--- config.mk ---
export PLATFORM = asap7
export DESIGN_NAME = mri_sequencer
export DESIGN_NICKNAME = d
export VERILOG_FILES = /design/src/rtl/mri_sequencer.sv
export SDC_FILE = /design/constraint.sdc
export NUM_CORES = 1
export LEC_CHECK = 0
export BUFFER_PORTS_ARGS = -buffer_cell BUFx2_ASAP7_75t_R
export CORE_MARGIN = 1
export CORE_UTILIZATION = 52
export CORNER = BC
export CTS_BUF_LIST = BUFx8_ASAP7_75t_R
export DETAILED_ROUTE_END_ITERATION = 6
export PLACE_DENSITY_LB_ADDON = 0.08
export REMOVE_ABC_BUFFERS = 1
export SLEW_MARGIN = 40
export SYNTH_ARGS = -nofsm -noshare
export SYNTH_HDL_FRONTEND = slang
export SYNTH_SLANG_ARGS = --single-unit
--- constraint.sdc ---
# times in ps, capacitances in fF
create_clock -name clk -period 247 [get_ports clk]
set_input_delay 24.7 -clock clk [delete_from_list [all_inputs] [get_ports clk]]
set_output_delay 24.7 -clock clk [all_outputs]
set_load 2 [all_outputs]
--- src/rtl/mri_sequencer.sv ---
// mri_sequencer: hardwired T0..T5 fetch/decode/execute control for the accumulator datapath
module mri_sequencer #(
    parameter int CNT_W  = 16,
    parameter bit IND_EN = 1'b1
) (
    input  logic             clk,
    input  logic             rst_n,
    input  logic             start,
    input  logic             stop,
    input  logic [15:0]      ir_in,
    output logic [2:0]       bus_sel,
    output logic             ar_ld,
    output logic             ar_inr,
    output logic             pc_ld,
    output logic             pc_inr,
    output logic             ir_ld,
    output logic             dr_ld,
    output logic             mem_read,
    output logic             mem_write,
    output logic             ac_ld,
    output logic             ac_and,
    output logic             ac_add,
    output logic             ac_dr,
    output logic [2:0]       t_state,
    output logic             running,
    output logic             halted,
    output logic             ill_op,
    output logic [CNT_W-1:0] instr_cnt
);
    typedef enum logic [3:0] {IDLE, T0, T1, T2, T3, T4, T5, HALT} state_t;

    state_t     state, state_nxt;
    logic [2:0] d;
    logic       i_bit, retire, hlt, go, ill_set;
    logic       unused_ir;

    assign d         = ir_in[14:12];
    assign i_bit     = ir_in[15];
    assign unused_ir = ^ir_in[11:1];
    assign running   = (state >= T0) && (state <= T5);
    assign halted    = state == HALT;
    assign t_state   = running ? 3'(state - T0) : 3'd0;

    always_ff @(posedge clk or negedge rst_n) begin
        if (!rst_n) begin
            state     <= IDLE;
            ill_op    <= 1'b0;
            instr_cnt <= '0;
        end else begin
            state <= state_nxt;
            if (go)
                ill_op <= 1'b0;
            else if (ill_set)
                ill_op <= 1'b1;
            if (retire)
                instr_cnt <= instr_cnt + CNT_W'(1);
        end
    end

    always_comb begin
        state_nxt = state;
        bus_sel   = 3'b000;
        ar_ld     = 1'b0;
        ar_inr    = 1'b0;
        pc_ld     = 1'b0;
        pc_inr    = 1'b0;
        ir_ld     = 1'b0;
        dr_ld     = 1'b0;
        mem_read  = 1'b0;
        mem_write = 1'b0;
        ac_ld     = 1'b0;
        ac_and    = 1'b0;
        ac_add    = 1'b0;
        ac_dr     = 1'b0;
        retire    = 1'b0;
        hlt       = 1'b0;
        go        = 1'b0;
        ill_set   = 1'b0;
        case (state)
            IDLE, HALT: begin
                go        = start && !stop;
                state_nxt = go ? T0 : state;
            end
            T0: begin
                bus_sel   = 3'b010;
                ar_ld     = 1'b1;
                state_nxt = T1;
            end
            T1: begin
                bus_sel   = 3'b111;
                mem_read  = 1'b1;
                ir_ld     = 1'b1;
                pc_inr    = 1'b1;
                state_nxt = T2;
            end
            T2: begin
                bus_sel   = 3'b101;
                ar_ld     = 1'b1;
                state_nxt = T3;
            end
            T3: begin
                if (d == 3'd7) begin
                    retire = 1'b1;
                    hlt    = !i_bit && ir_in[0];
                end else begin
                    // indirect: AR <- M[AR] before the operand access
                    if (i_bit && IND_EN) begin
                        bus_sel  = 3'b111;
                        mem_read = 1'b1;
                        ar_ld    = 1'b1;
                    end
                    state_nxt = T4;
                end
            end
            T4: begin
                if (d <= 3'd2) begin
                    bus_sel   = 3'b111;
                    mem_read  = 1'b1;
                    dr_ld     = 1'b1;
                    state_nxt = T5;
                end else begin
                    retire = 1'b1;
                    if (d == 3'd3) begin
                        bus_sel   = 3'b100;
                        mem_write = 1'b1;
                    end else if (d == 3'd4) begin
                        bus_sel = 3'b001;
                        pc_ld   = 1'b1;
                    end else begin
                        ill_set = 1'b1;
                    end
                end
            end
            T5: begin
                ac_ld  = 1'b1;
                ac_and = d == 3'd0;
                ac_add = d == 3'd1;
                ac_dr  = d == 3'd2;
                retire = 1'b1;
            end
            default: state_nxt = IDLE;
        endcase
        if (retire)
            state_nxt = hlt ? HALT : stop ? IDLE : T0;
    end
endmodule

### Yosys cells after proc, flatten, opt, wreduce, memory -nomap -nowiden

Index checks and enable logic that the tools add are counted.

| storage, ports and cells | value |
|---|---|
| register bits after elaboration | 21 |
| output and inout bits | 37 |
| word-level logic and storage cells | 79 |

| operators by class | value |
|---|---|
| add/subtract/negate cells | 2 |
| $lt $le $gt $ge | 3 |
| eq/ne operators | 16 |
| mux-type cells | 44 |
| reduce and logical (&&, ||, !) cells | 11 |

Operators by type and width:

| kind | count |
|---|---|
| 1-bit 2-to-1 mux | 29 |
| 4-bit case mux with 7 select lines | 1 |
| 3-bit 2-to-1 mux | 6 |
| 16-bit by 1-bit adder with 16-bit output (second input constant) | 1 |
| 4-bit by 3-bit == test with 1-bit output (second input constant) | 4 |
| 4-bit 2-to-1 mux | 4 |
| 3-bit case mux with 5 select lines | 1 |
| 3-bit != test (second input constant) | 3 |
| 4-bit by 2-bit == test with 1-bit output (second input constant) | 2 |
| 3-bit by 2-bit == test with 1-bit output (second input constant) | 2 |
| 3-bit == test (second input constant) | 2 |
| 1-bit case mux with 3 select lines | 2 |
| 4-bit by 1-bit == test with 1-bit output (second input constant) | 1 |
| 4-bit by 1-bit greater-or-equal comparator with 1-bit output (second input constant) | 1 |
| 4-bit by 3-bit less-or-equal comparator with 1-bit output (second input constant) | 1 |
| 4-bit logical NOT | 1 |
| 4-bit AND reduction | 1 |
| 2-bit OR reduction | 2 |
| 3-bit by 1-bit == test with 1-bit output (second input constant) | 1 |
| 3-bit by 2-bit less-or-equal comparator with 1-bit output (second input constant) | 1 |
| 1-bit logical AND | 3 |
| 3-bit logical NOT | 1 |
| 3-bit by 1-bit subtractor with 3-bit output (second input constant) | 1 |
| 1-bit logical NOT | 2 |
| 3 further kinds | 3 |

### Longest topological paths before layout

Gate-level depths: netlist of run 1.

| logic depth | value |
|---|---|
| depth after elaboration | 7 |
| mapped depth | 7 |
| depth with buffers taken out | 5 |

### Worst setup path after synthesis of run 1

OpenSTA, ideal clock, no wires.

| timing path | value |
|---|---|
| path type | reg-to-reg |
| from | reg instr_cnt[4] |
| to | reg instr_cnt[15] |
| arrival time | 176.9 ps |
| path slack | 54.8 ps |
| stages on the path, launching flop included | 6 |
| clock period less this slack | 192.2 ps |
| path through | DFFASRHQNx1 > OR4x1 > OR3x1 > OR2x2 > OR5x1 > XNOR2x1 |

| on the way | value |
|---|---|
| word-level cells in the longest chain between the ends | 1 |

Ends and longest elaborated chain:

| element | line | RTL |
|---|---|---|
| start: declaration | 28 | `output logic [CNT_W-1:0] instr_cnt` |
| start signal: assignment | 56 | `instr_cnt <= instr_cnt + CNT_W'(1);` |
| 16-bit by 1-bit adder with 16-bit output | 56 |  |

No other way between the ends.
A chain may end at the register's enable or synchronous reset.

### Final worst setup path of run 1

| timing path | value |
|---|---|
| from | reg state[2] |
| to | out bus_sel[0] |

| on the way | value |
|---|---|
| word-level cells in the longest chain between the ends | 2 |
| elaborated cells on any way between the ends | 6 |
| classes of those cells | eq/ne: 5; mux: 1 |

Ends and longest elaborated chain:

| element | line | RTL |
|---|---|---|
| start: declaration | 32 | `state_t state, state_nxt;` |
| start signal: assignment | 50 | `state <= state_nxt;` |
| 4-bit by 3-bit == test with 1-bit output, or another cell as far along | 79 | `case (state)` |
| 3-bit case mux with 5 select lines (*) | 79 |  |
| end: declaration | 11 | `output logic [2:0] bus_sel,` |

Every way passes the cells marked *; elsewhere a longest branch is shown, timed or not.

==> results of run 1 <==
-- area by class of cell --
| type | instances | area (um2) |
|---|---|---|
| tie | 21 | 0.919 |
| inverter | 26 | 1.15 |
| fill | 219 | 11.5 |
| sequential | 20 | 7.58 |
| clock buffer | 3 | 0.525 |
| multi-input combinational | 92 | 10.0 |
| clock inverter | 1 | 0.0729 |
| timing repair buffer | 48 | 3.54 |
| tap | 44 | 1.28 |
-- worst max-delay path: stages (launching register included) --
cell and delay [ps]:
DFFASRHQNx1 50, INVx1 27, AND3x1 30, AND3x1 23
OR3x1 13, BUFx2 14
-- per-layer routing --
metal	GRT usage	up-vias	share of wire
M5	0.0251	0	0.045
M4	0.0362	27	0.12
M6	0	0	0
M1	-	581	-
M2	0.152	845	0.34
M3	0.131	111	0.49
M7	0	-	0
-- power groups by stage --
stage	Sequential (mW)	Clock, mW	Combinational, mW
global placement	0.248	0	0.478
CTS	0.248	0.0999	0.485
detailed placement	0.251	0	0.483
finish	0.248	0.0992	0.482
floorplan	0.261	0	0.323
global route	0.252	0.103	0.500
-- placed cells by master (no fill, tap or decap), types with 2 or more instances in the layout --
cell type,netlist,layout
BUFx2,5,45
INVx1,25,25
DFFASRHQNx1,20,20
TIEHIx1,1,20
AND3x1,12,12
AND2x2,11,11
AO21x1,10,10
OR4x1,8,8
XNOR2x1,8,8
NAND2x1,6,6
OR3x1,6,6
XNOR2x2,6,6
OR5x1,3,3
OR3x2,3,3
BUFx8,0,3
BUFx3,0,3
NOR2x1,2,2
OR2x2,2,2
OA211x2,2,2
OAI21x1,2,2
-- flip-flops by register name, summed over array words and instances (netlist names) --
signal and cells:
instr_cnt 16, state 3, ill_op 1
-- cells by family after synthesis --
| logic type | after synthesis |
|---|---|
| and+or+nand+nor | 57 |
| buffers and inverters | 36 |
| AOI/OAI and AO/OA | 21 |
| DFF | 20 |
| xor gates and xnor gates | 14 |
| other | 2 |
-- worst min path at each step --
stage	from	to	depth (start not counted)
2_1_floorplan	rst_n	ill_op	0
3_3_place_gp	rst_n	instr_cnt[1]	1
3_5_place_dp	rst_n	instr_cnt[0]	1
4_1_cts	rst_n	instr_cnt[0]	2
5_1_grt	rst_n	instr_cnt[0]	2
6_report	rst_n	instr_cnt[0]	2
-- cells in the mapped netlist (2+ instances only) --
cell type	instances
AND2x2	11
AND3x1	12
AO21x1	10
BUFx2	5
BUFx6f	4
DFFASRHQNx1	20
INVx1	25
NAND2x1	6
NOR2x1	2
OA211x2	2
OAI21x1	2
OR2x2	2
OR3x1	6
OR3x2	3
OR4x1	8
OR5x1	3
XNOR2x1	8
XNOR2x2	6
==> summary.md, run 1 <==
| Metric | Value |
|---|---|
| Status | completed |
| Synthesized cell area | a little under 20 um2 |
| End point of the critical path | bus_sel[0] |
| Final core utilization | 0.686 |
| Row count | 22 |
| Root buffer cell | BUFx8 |
| Register area share after synthesis | 0.381 |
| Initial core utilization | 0.544 |
| RSZ-0062 raised after global routing | no |
| Worst slew pin tran | 73.3 ps |
| Final #Nets | about 230 |
| Pre-Repair DR Iteration Count | 4 |
| Worst EP arrival | between 150 and 200 ps |
| Wire length per cell | approximately 1.5 um |
| XOR/XNOR share of the synthesized area | 0.119 |
| Pins Over Slew Limit | 0 |
| Layout cell share with drive strength beyond 1 | 0.389 |
| Cts hold-fix bufs | 1 |
| Overall Power | 0.829 mW |
| VDD IR max | between 8 and 9 mV |
| Post-CTS Setup Bufs | 0 |
| Remaining Overflow, GRT | 0 |
| Setup TNS Final | 0 ps |
| Final WS setup | about 28 ps |
| M3 WL | 185 um |
| Synth top area share | 0.381 |
| Post-Place Worst Slack | about 44 ps |
| DP Cell Count | 250 |
| Synth Flop Type | DFFASRHQNx1 |
| Syn_area_per_cell | between 0.1 and 0.15 um2 |
| Syn-to-layout area delta | 26.1% |
| Max-Cap Viols | 0 |
| Post-synthesis adder-cell area fraction | 0 |
| Fin Hold WS | between 7 and 8 ps |
| Clk pwr share | 0.120 |
| Simple logic cell fraction of the synthesized area | 0.271 |
| Worst-skew pair later-pin latency | ~35 ps |
| Vias per inst | between 6 and 7 |
| Full die area | 67.0 um2 |
| Port Buffers | 44 |
| Min Tclk post-route | 219 ps |
| # DRC | 0 |
| M2 Routed Length | approximately 130 um |
| Bufs on Longest Clock Path | 2 |
| Clk pin slew, worst setup/hold paths | roughly 13 ps |
| Pin count of the biggest net entering global routing | 21 |
| Leakage | 14.2 nW |
| CTS buffer count | 3 |
| Yosys warns | 1 |
| CORE AREA | about 37 um2 |
| Internal | between 0.4 and 0.5 mW |
| Vias in the first global route | 1,443 |
| Clk_skew | between 2 and 2.5 ps |
| Critical R2R Capture | instr_cnt[15] |
| Final instance area | approximately 25 um2 |
| # setup viols final | 0 |
| Vias | about 1,600 |
| DR WL M4 | between 40 and 50 um |
| Critical path class | reg2out |
| CTS tree | done |
| Final-report hold violation count | 0 |
| Hold crit path type | in2async |
| Die Ht | just over 8 um |
| Clk sink count | 20 |
| Placement Cell Area | 24.4 um2 |
| Syn Inst Count | 150 |
| Die Wd | 8.18 um |
| Reg-to-reg slack, setup | 41 ps |
| Largest area contributor in the netlist | DFFASRHQNx1 |
| NetSw | roughly 0.34 mW |
| Main combinational cell family by area after synthesis | simple AND/OR/NAND/NOR gates |
| Yosys cell types | 33 |
| Post-Route WL | between 300 and 400 um |
| RR Startpoint | instr_cnt[4] |
| Switching Fraction | 0.405 |
| Compound-gate portion of the synthesized area | 0.113 |
| Top Ports | 57 |
| Critical Path Start | state[2] |
| Pwr dens | approximately 33,000 nW/um2 |
| Htree depth | 1 |
| Critical path endpoint category | output port |
| Non-filler instance count after layout | approximately 260 |
| Period Utilization, post-route | 0.887 |
| Post-CTS resize count | 0 |
| Diode count | 0 |
| Combinational fraction of design power | 0.581 |
| GRT Util Overall | 0.0697 |
| Sequential Power Share | 0.299 |
| Crit-path max FO | 8 |
| Placed wire-length estimate | roughly 300 um |
| First-pass GRT wire length | between 600 and 700 um |
| Placer Congestion | between 0.5 and 0.6 |
| Async S/R FF share, synth | 1.00 |
| DR iter-0 viols | 39 |
| CP required | ~220 ps |
| Synth area leaders | DFFASRHQNx1 38%, XNOR2x1 7.0%, INVx1 5.5% |
| Max-slew headroom | 0.771 |
| R2r worst-path depth | 5 |
| FMAX | between 4000 and 5000 MHz |
| DRT antenna net count | 0 |
| #FFs+latches synth | 20 |
| CP Launch Type | flip-flop |
Note: power is estimated with default switching activity, not from simulation.
==> inputs of run 2 (changes only) <==
--- a/config.mk
+++ b/config.mk
@@ -5,7 +5,7 @@
 export SDC_FILE = /design/constraint.sdc
 export NUM_CORES = 1
 export LEC_CHECK = 0
-export BUFFER_PORTS_ARGS = -buffer_cell BUFx2_ASAP7_75t_R
+export BUFFER_PORTS_ARGS = -buffer_cell BUFx4_ASAP7_75t_R
 export CORE_MARGIN = 1
 export CORE_UTILIZATION = 52
 export CORNER = BC
==> run 2 against run 1 <==
Compared with the run above: via count shrank 5.4%; combinational power increased by 12%; power grew 7.6%; clock power down 0.8%; core utilization up 3.7 points; critical path depth grew 1; worst setup slack lost 13 ps; largest power group unchanged; highest routed layer unchanged.
==> summary.md, run 2 (synthesis gave the netlist of run 1 again) <==
| Metric | Value |
|---|---|
| DR iter-0 viols | 50 (+28%) |
| # DRC | 0 (unchanged) |
| Hold crit path type | in2async |
| Vias | 1,479 (-5.4%) |
| Most frequent CP cell | AND3x1 |
| Top layer in use | M5 |
| Post-Route WL | 376 um (unchanged) |
| VDD IR max | 9.89 mV (+12%) |
| Clk_skew | 1.82 ps (-0.485 ps) |
| Worst EP arrival | 207 ps (+13 ps) |
| First-pass GRT wire length | 608 um (-1.6%) |
| Status | completed |
| Final instance area | 26.4 um2 (+5.5%) |
| Clk sink count | 20 (unchanged) |
| Buf+Inv Stages, Crit Path | 3 (+1) |
| Max-slew headroom | 0.774 (+0.00338) |
| Full die area | 67.0 um2 (unchanged) |
| Remaining Overflow, GRT | 0 (unchanged) |
| Vias per inst | 5.78 (-5.8%) |
| CTS tree | done |
| DRT antenna net count | 0 (unchanged) |
| FMAX | 4320 MHz (-5.5%) |
| Placed wire-length estimate | 303 um (+1.7%) |
| Pins Over Slew Limit | 0 (unchanged) |
| Commonest cells after routing, fill and taps aside | 44 x BUFx4, 25 x INVx1, 20 x DFFASRHQNx1, 20 x TIEHIx1, 12 x AND3x1 |
| Port Buffers | 44 (unchanged) |
| Layout cell share with drive strength beyond 1 | 0.392 (+0.00288) |
| Cell family with most CP delay | simple AND/OR/NAND/NOR gates |
| CP Launch Type | flip-flop |
| Filler cells | 193 (-12%) |
| Leading cell type in the layout, fill and taps excluded | BUFx4 |
| Non-filler instance count after layout | 256 (+0.39%) |
| Setup TNS Final | 0 ps (unchanged) |
| Worst-skew pair later-pin latency | 34 ps (about the same) |
| Clk pin slew, worst setup/hold paths | 13 ps (about the same) |
| Final-report hold violation count | 0 (unchanged) |
| Row count | 22 (unchanged) |
| CP required | 222 ps (about the same) |
| Pwr dens | 33,700 nW/um2 (+2.0%) |
| Critical path endpoint category | output port |
| Placer Congestion | 0.524 (+0.61%) |
| Top Ports | 57 (unchanged) |
| Max-Cap Viols | 0 (unchanged) |
| Min Tclk post-route | 232 ps (+12.7 ps) |
| Vias in the first global route | 1,426 (-1.2%) |
| Critical path's largest stage delay | 56 ps (+6 ps) |
| Placement Cell Area | 25.8 um2 (+5.6%) |
| Syn-to-layout area delta | 33.0% |
| Largest reg by FF count | instr_cnt |
| Initial core utilization | 0.544 (unchanged) |
| Leakage | 16.2 nW (+14%) |
| M3 WL | 183 um (-1.1%) |
| Period Utilization, post-route | 0.938 (+0.0513) |
| Worst slew pin tran | 72.2 ps (-1.08 ps) |
| Pre-Repair DR Iteration Count | 3 (-1) |
| Bufs on Longest Clock Path | 2 (unchanged) |
| Htree depth | 1 (unchanged) |
| # setup viols final | 0 (unchanged) |
| DR WL M4 | 41 um (-8.9%) |
| CP Cell Sequence | INVx1 > BUFx3 > AND3x1 > AND3x1 > OR3x1 > BUFx4 |
| Crit-path max FO | 8 (unchanged) |
| Post-CTS Setup Bufs | 0 (unchanged) |
| Post-Place Worst Slack | 46.2 ps (+1.72 ps) |
| Wire length per cell | 1.47 um (-0.39%) |
| Critical path class | reg2out |
| M2 Routed Length | 135 um (+6.3%) |
| Crit-path slowest cell | DFFASRHQNx1 |
| GRT Util Overall | 0.0693 (-0.000372) |
| CORE AREA | 36.6 um2 (unchanged) |
| CTS buffer count | 3 (unchanged) |
| Final #Nets | 233 (+0.43%) |
| DP Cell Count | 251 (+0.40%) |
| Diode count | 0 (unchanged) |
| RSZ-0062 raised after global routing | no |
| Levels on crit path | 6 (+1) |
| Pin count of the biggest net entering global routing | 21 (unchanged) |
| Biggest regs | instr_cnt: 16 flops, state: 3 flops, ill_op: 1 flops |
| Die Ht | 8.18 um (unchanged) |
| Largest register FFs | 16 (unchanged) |
| R2r worst-path depth | 5 (unchanged) |
| Die Wd | 8.18 um (unchanged) |
| Final WS setup | 15.3 ps (-12.7 ps) |
| Root buffer cell | BUFx8 |
[run 2: layer usage]
layer	vias to the layer above	GRT usage
M7	-	0
M6	0	0
M3	94	0.135
M4	25	0.0344
M1	583	-
M5	0	0.0232
M2	777	0.149
[run 2: area by class of cell]
cell class	count	area (um2)	area share
Sequential cell	20	7.58	0.287
Tie cell	21	0.919	0.0347
Clock buffer	3	0.525	0.0198
Clock inverter	1	0.0729	0.00276
Timing Repair Buffer	49	4.91	0.186
Inverter	26	1.15	0.0436
Tap cell	44	1.28	0.0485
Multi-Input combinational cell	92	10.0	0.378
[run 2: power breakdown]
group / switching [mW] / total, mW / internal [mW]
logic: 0.241 / 0.542 / 0.302
registers: 0.0548 / 0.251 / 0.197
clock network: 0.0412 / 0.0984 / 0.0572
total: 0.337 / 0.892 / 0.556
[run 2: what timing repair did]
item                      4_1_cts  5_1_grt
gates resized for setup         0        0
hold buffers                    1        0
hold endpoints to repair       20        0
[run 2: final timing paths]
path | startpoint | end | slack [ps]
min reg2reg | instr_cnt[15] | instr_cnt[15] | 42
max reg2reg | instr_cnt[4] | instr_cnt[15] | 44
max | state[0] | bus_sel[0] | 15
max in group asynchronous | rst_n | state[1] | 228
min | rst_n | instr_cnt[1] | 6
min in group clk | start | ill_op | 15
[run 2: stage by stage]
stage / utilization / hold slack (ps) / total power, mW
after global routing: 0.723 / 8.16 / 0.919
after global placement: 0.705 / 33.6 / 0.790
after floorplan: - / 7.80 / 0.585
after CTS: 0.723 / 7.46 / 0.897
after detailed placement: 0.705 / 33.0 / 0.797
final: 0.723 / 6.20 / 0.892
==> inputs of run 3 (changes only) <==
--- a/config.mk
+++ b/config.mk
@@ -7,11 +7,12 @@
 export LEC_CHECK = 0
 export BUFFER_PORTS_ARGS = -buffer_cell BUFx4_ASAP7_75t_R
 export CORE_MARGIN = 1
-export CORE_UTILIZATION = 52
+export CORE_UTILIZATION = 50
 export CORNER = BC
 export CTS_BUF_LIST = BUFx8_ASAP7_75t_R
 export DETAILED_ROUTE_END_ITERATION = 6
 export PLACE_DENSITY_LB_ADDON = 0.08
+export RECOVER_POWER = 50
 export REMOVE_ABC_BUFFERS = 1
 export SLEW_MARGIN = 40
 export SYNTH_ARGS = -nofsm -noshare
==> run 3 against run 2 <==
Compared with the run above: register-to-register slack about the same; via count increased by 1.9%; sequential share of layout area about the same; power increased by 0.70%; critical path depth decreased by 1; first-iteration DRC count decreased by 20%; highest routed layer unchanged; die area increased by 3.0%.
==> summary.md, run 3 (synthesis gave the netlist of run 1 again) <==
| Metric | Value |
|---|---|
| Status | completed |
| R2r worst-path depth | 5 (unchanged) |
| Pins Over Slew Limit | 0 (unchanged) |
| Max-slew headroom | 0.771 (-0.00367) |
| Critical path class | reg2out |
| Diode count | 0 (unchanged) |
| Clk pin slew, worst setup/hold paths | 12 ps (about the same) |
| Post-Route WL | 377 um (+0.27%) |
| Crit-path slowest cell | DFFASRHQNx1 |
| Overall Power | 0.898 mW (+0.70%) |
| Max-Cap Viols | 0 (unchanged) |
| Vias in the first global route | 1,466 (+2.8%) |
| RR Startpoint | instr_cnt[4] |
| Placed wire-length estimate | 304 um (+0.16%) |
| CTS tree | done |
| Pre-Repair DR Iteration Count | 2 (-1) |
| CTS buffer count | 3 (unchanged) |
| Bufs on Longest Clock Path | 2 (unchanged) |
| Initial core utilization | 0.511 (-0.0326) |
| Full die area | 69.0 um2 (+3.0%) |
| Largest register FFs | 16 (unchanged) |
| Leakage | 16.2 nW (about the same) |
| DR iter-0 viols | 40 (-20%) |
| Critical path's largest stage delay | 45 ps (-10 ps) |
| Syn-to-layout area delta | 33.1% |
| # DRC | 0 (unchanged) |
| CP Cell Sequence | INVx1 > AND3x1 > AND3x1 > OR3x1 > BUFx4 |
| VDD IR max | 9.72 mV (-1.8%) |
| Layout cell share with drive strength beyond 1 | 0.389 (-0.00288) |
| Final #Nets | 232 (-0.43%) |
| Critical path endpoint category | output port |
| Worst slew pin tran | 73.4 ps (+1.18 ps) |
| Vias | 1,507 (+1.9%) |
| Post-CTS Setup Bufs | 0 (unchanged) |
| # setup viols final | 0 (unchanged) |
| Multi-input gate area | 10.0 um2 (unchanged) |
| Htree depth | 1 (unchanged) |
| Setup TNS Final | 0 ps (unchanged) |
| Cts hold-fix bufs | 1 (unchanged) |
| Clk_skew | 1.45 ps (-0.374 ps) |
| FMAX | 4610 MHz (+6.8%) |
| Reg-to-reg slack, setup | 44 ps (about the same) |
| GRT Util Overall | 0.0706 (+0.00130) |
| Top Ports | 57 (unchanged) |
| First-pass GRT wire length | 629 um (+3.5%) |
| Largest reg by FF count | instr_cnt |
| Crit-path max FO | 8 (unchanged) |
| RSZ-0062 raised after global routing | no |
| Die Ht | 8.31 um (+1.5%) |
| Fin Hold WS | 10.0 ps (+3.80 ps) |
| Filler cells | 221 (+15%) |
| CP Launch Type | flip-flop |
| CP required | 222 ps (about the same) |
| Hold crit path type | in2async |
| Most frequent CP cell | AND3x1 |
| Placement Cell Area | 25.7 um2 (-0.11%) |
| Period Utilization, post-route | 0.878 (-0.0594) |
| Placer Congestion | 0.525 (+0.23%) |
| Worst EP arrival | 192 ps (-15 ps) |
| Remaining Overflow, GRT | 0 (unchanged) |
| Die Wd | 8.31 um (+1.5%) |
| Pwr dens | 33,900 nW/um2 (+0.59%) |
| Wire length per cell | 1.47 um (-0.12%) |
| Root buffer cell | BUFx8 |
| Biggest regs | instr_cnt: 16 flops, state: 3 flops, ill_op: 1 flops |
| CORE AREA | 38.9 um2 (+6.4%) |
| Commonest cells after routing, fill and taps aside | 43 x BUFx4, 25 x INVx1, 20 x DFFASRHQNx1, 20 x TIEHIx1, 12 x AND3x1 |
| Register Area | 7.58 um2 (unchanged) |
| Min Tclk post-route | 217 ps (-14.7 ps) |
| DRT antenna net count | 0 (unchanged) |
| Pin count of the biggest net entering global routing | 21 (unchanged) |
| Critical R2R Capture | instr_cnt[15] |
| Vias per inst | 5.86 (+1.5%) |
| Worst-skew pair later-pin latency | 34 ps (about the same) |
| Clk sink count | 20 (unchanged) |
| Post-CTS resize count | 0 (unchanged) |
| Port Buffers | 44 (unchanged) |
| Leading cell type in the layout, fill and taps excluded | BUFx4 |
| Final instance area | 26.5 um2 (+0.11%) |
| Row count | 23 (+4.5%) |
| Final-report hold violation count | 0 (unchanged) |
run 3: cell count changes in the layout (fill, tap and decap cells not counted):
cell   before  now
INVx3       1    0
BUFx8       3    4
BUFx4      44   43
BUFx3       4    2
BUFx2       1    3
run 3: through the flow:
stage | setup WS, ps | utilization | cells
3_3_place_gp | 47.4 | 0.662 | 252
6_report | 30.0 | 0.681 | 257
3_5_place_dp | 46.3 | 0.662 | 252
5_1_grt | 24.2 | 0.681 | 257
2_1_floorplan | 29.7 | - | 159
4_1_cts | 30.6 | 0.682 | 257
run 3: metal layers:
| layer | routed length [um] | track usage |
|---|---|---|
| M3 | 182 | 0.142 |
| M4 | 41 | 0.0311 |
| M5 | 22 | 0.0295 |
| M2 | 130 | 0.144 |
| M6 | 0 | 0 |
| M7 | 0 | 0 |
run 3: critical path: cells and delay by family (launching register included):
family	cells	cell delay, ps
simple gates	3	68
flops	1	45
buf+inv	2	44
run 3: final cells by class:
type,count,area share
Clock buffer,4,0.0264
Inverter,26,0.0435
Multi-Input combinational cell,92,0.378
Sequential cell,20,0.286
Tap cell,46,0.0507
Tie cell,21,0.0347
Timing Repair Buffer,48,0.181
run 3: power by group:
part | internal (mW) | switching (mW)
Sequential | 0.197 | 0.0501
Clock | 0.0731 | 0.0392
Combinational | 0.296 | 0.243
run 3: how the worst max path moves through the flow:
stage	from	to	slack (ps)
3_3_place_gp	instr_cnt[4]	instr_cnt[15]	47
4_1_cts	state[2]	bus_sel[0]	31
6_report	state[2]	bus_sel[0]	30
2_1_floorplan	state[0]	instr_cnt[5]	30
3_5_place_dp	instr_cnt[4]	instr_cnt[15]	46
5_1_grt	state[2]	bus_sel[0]	24
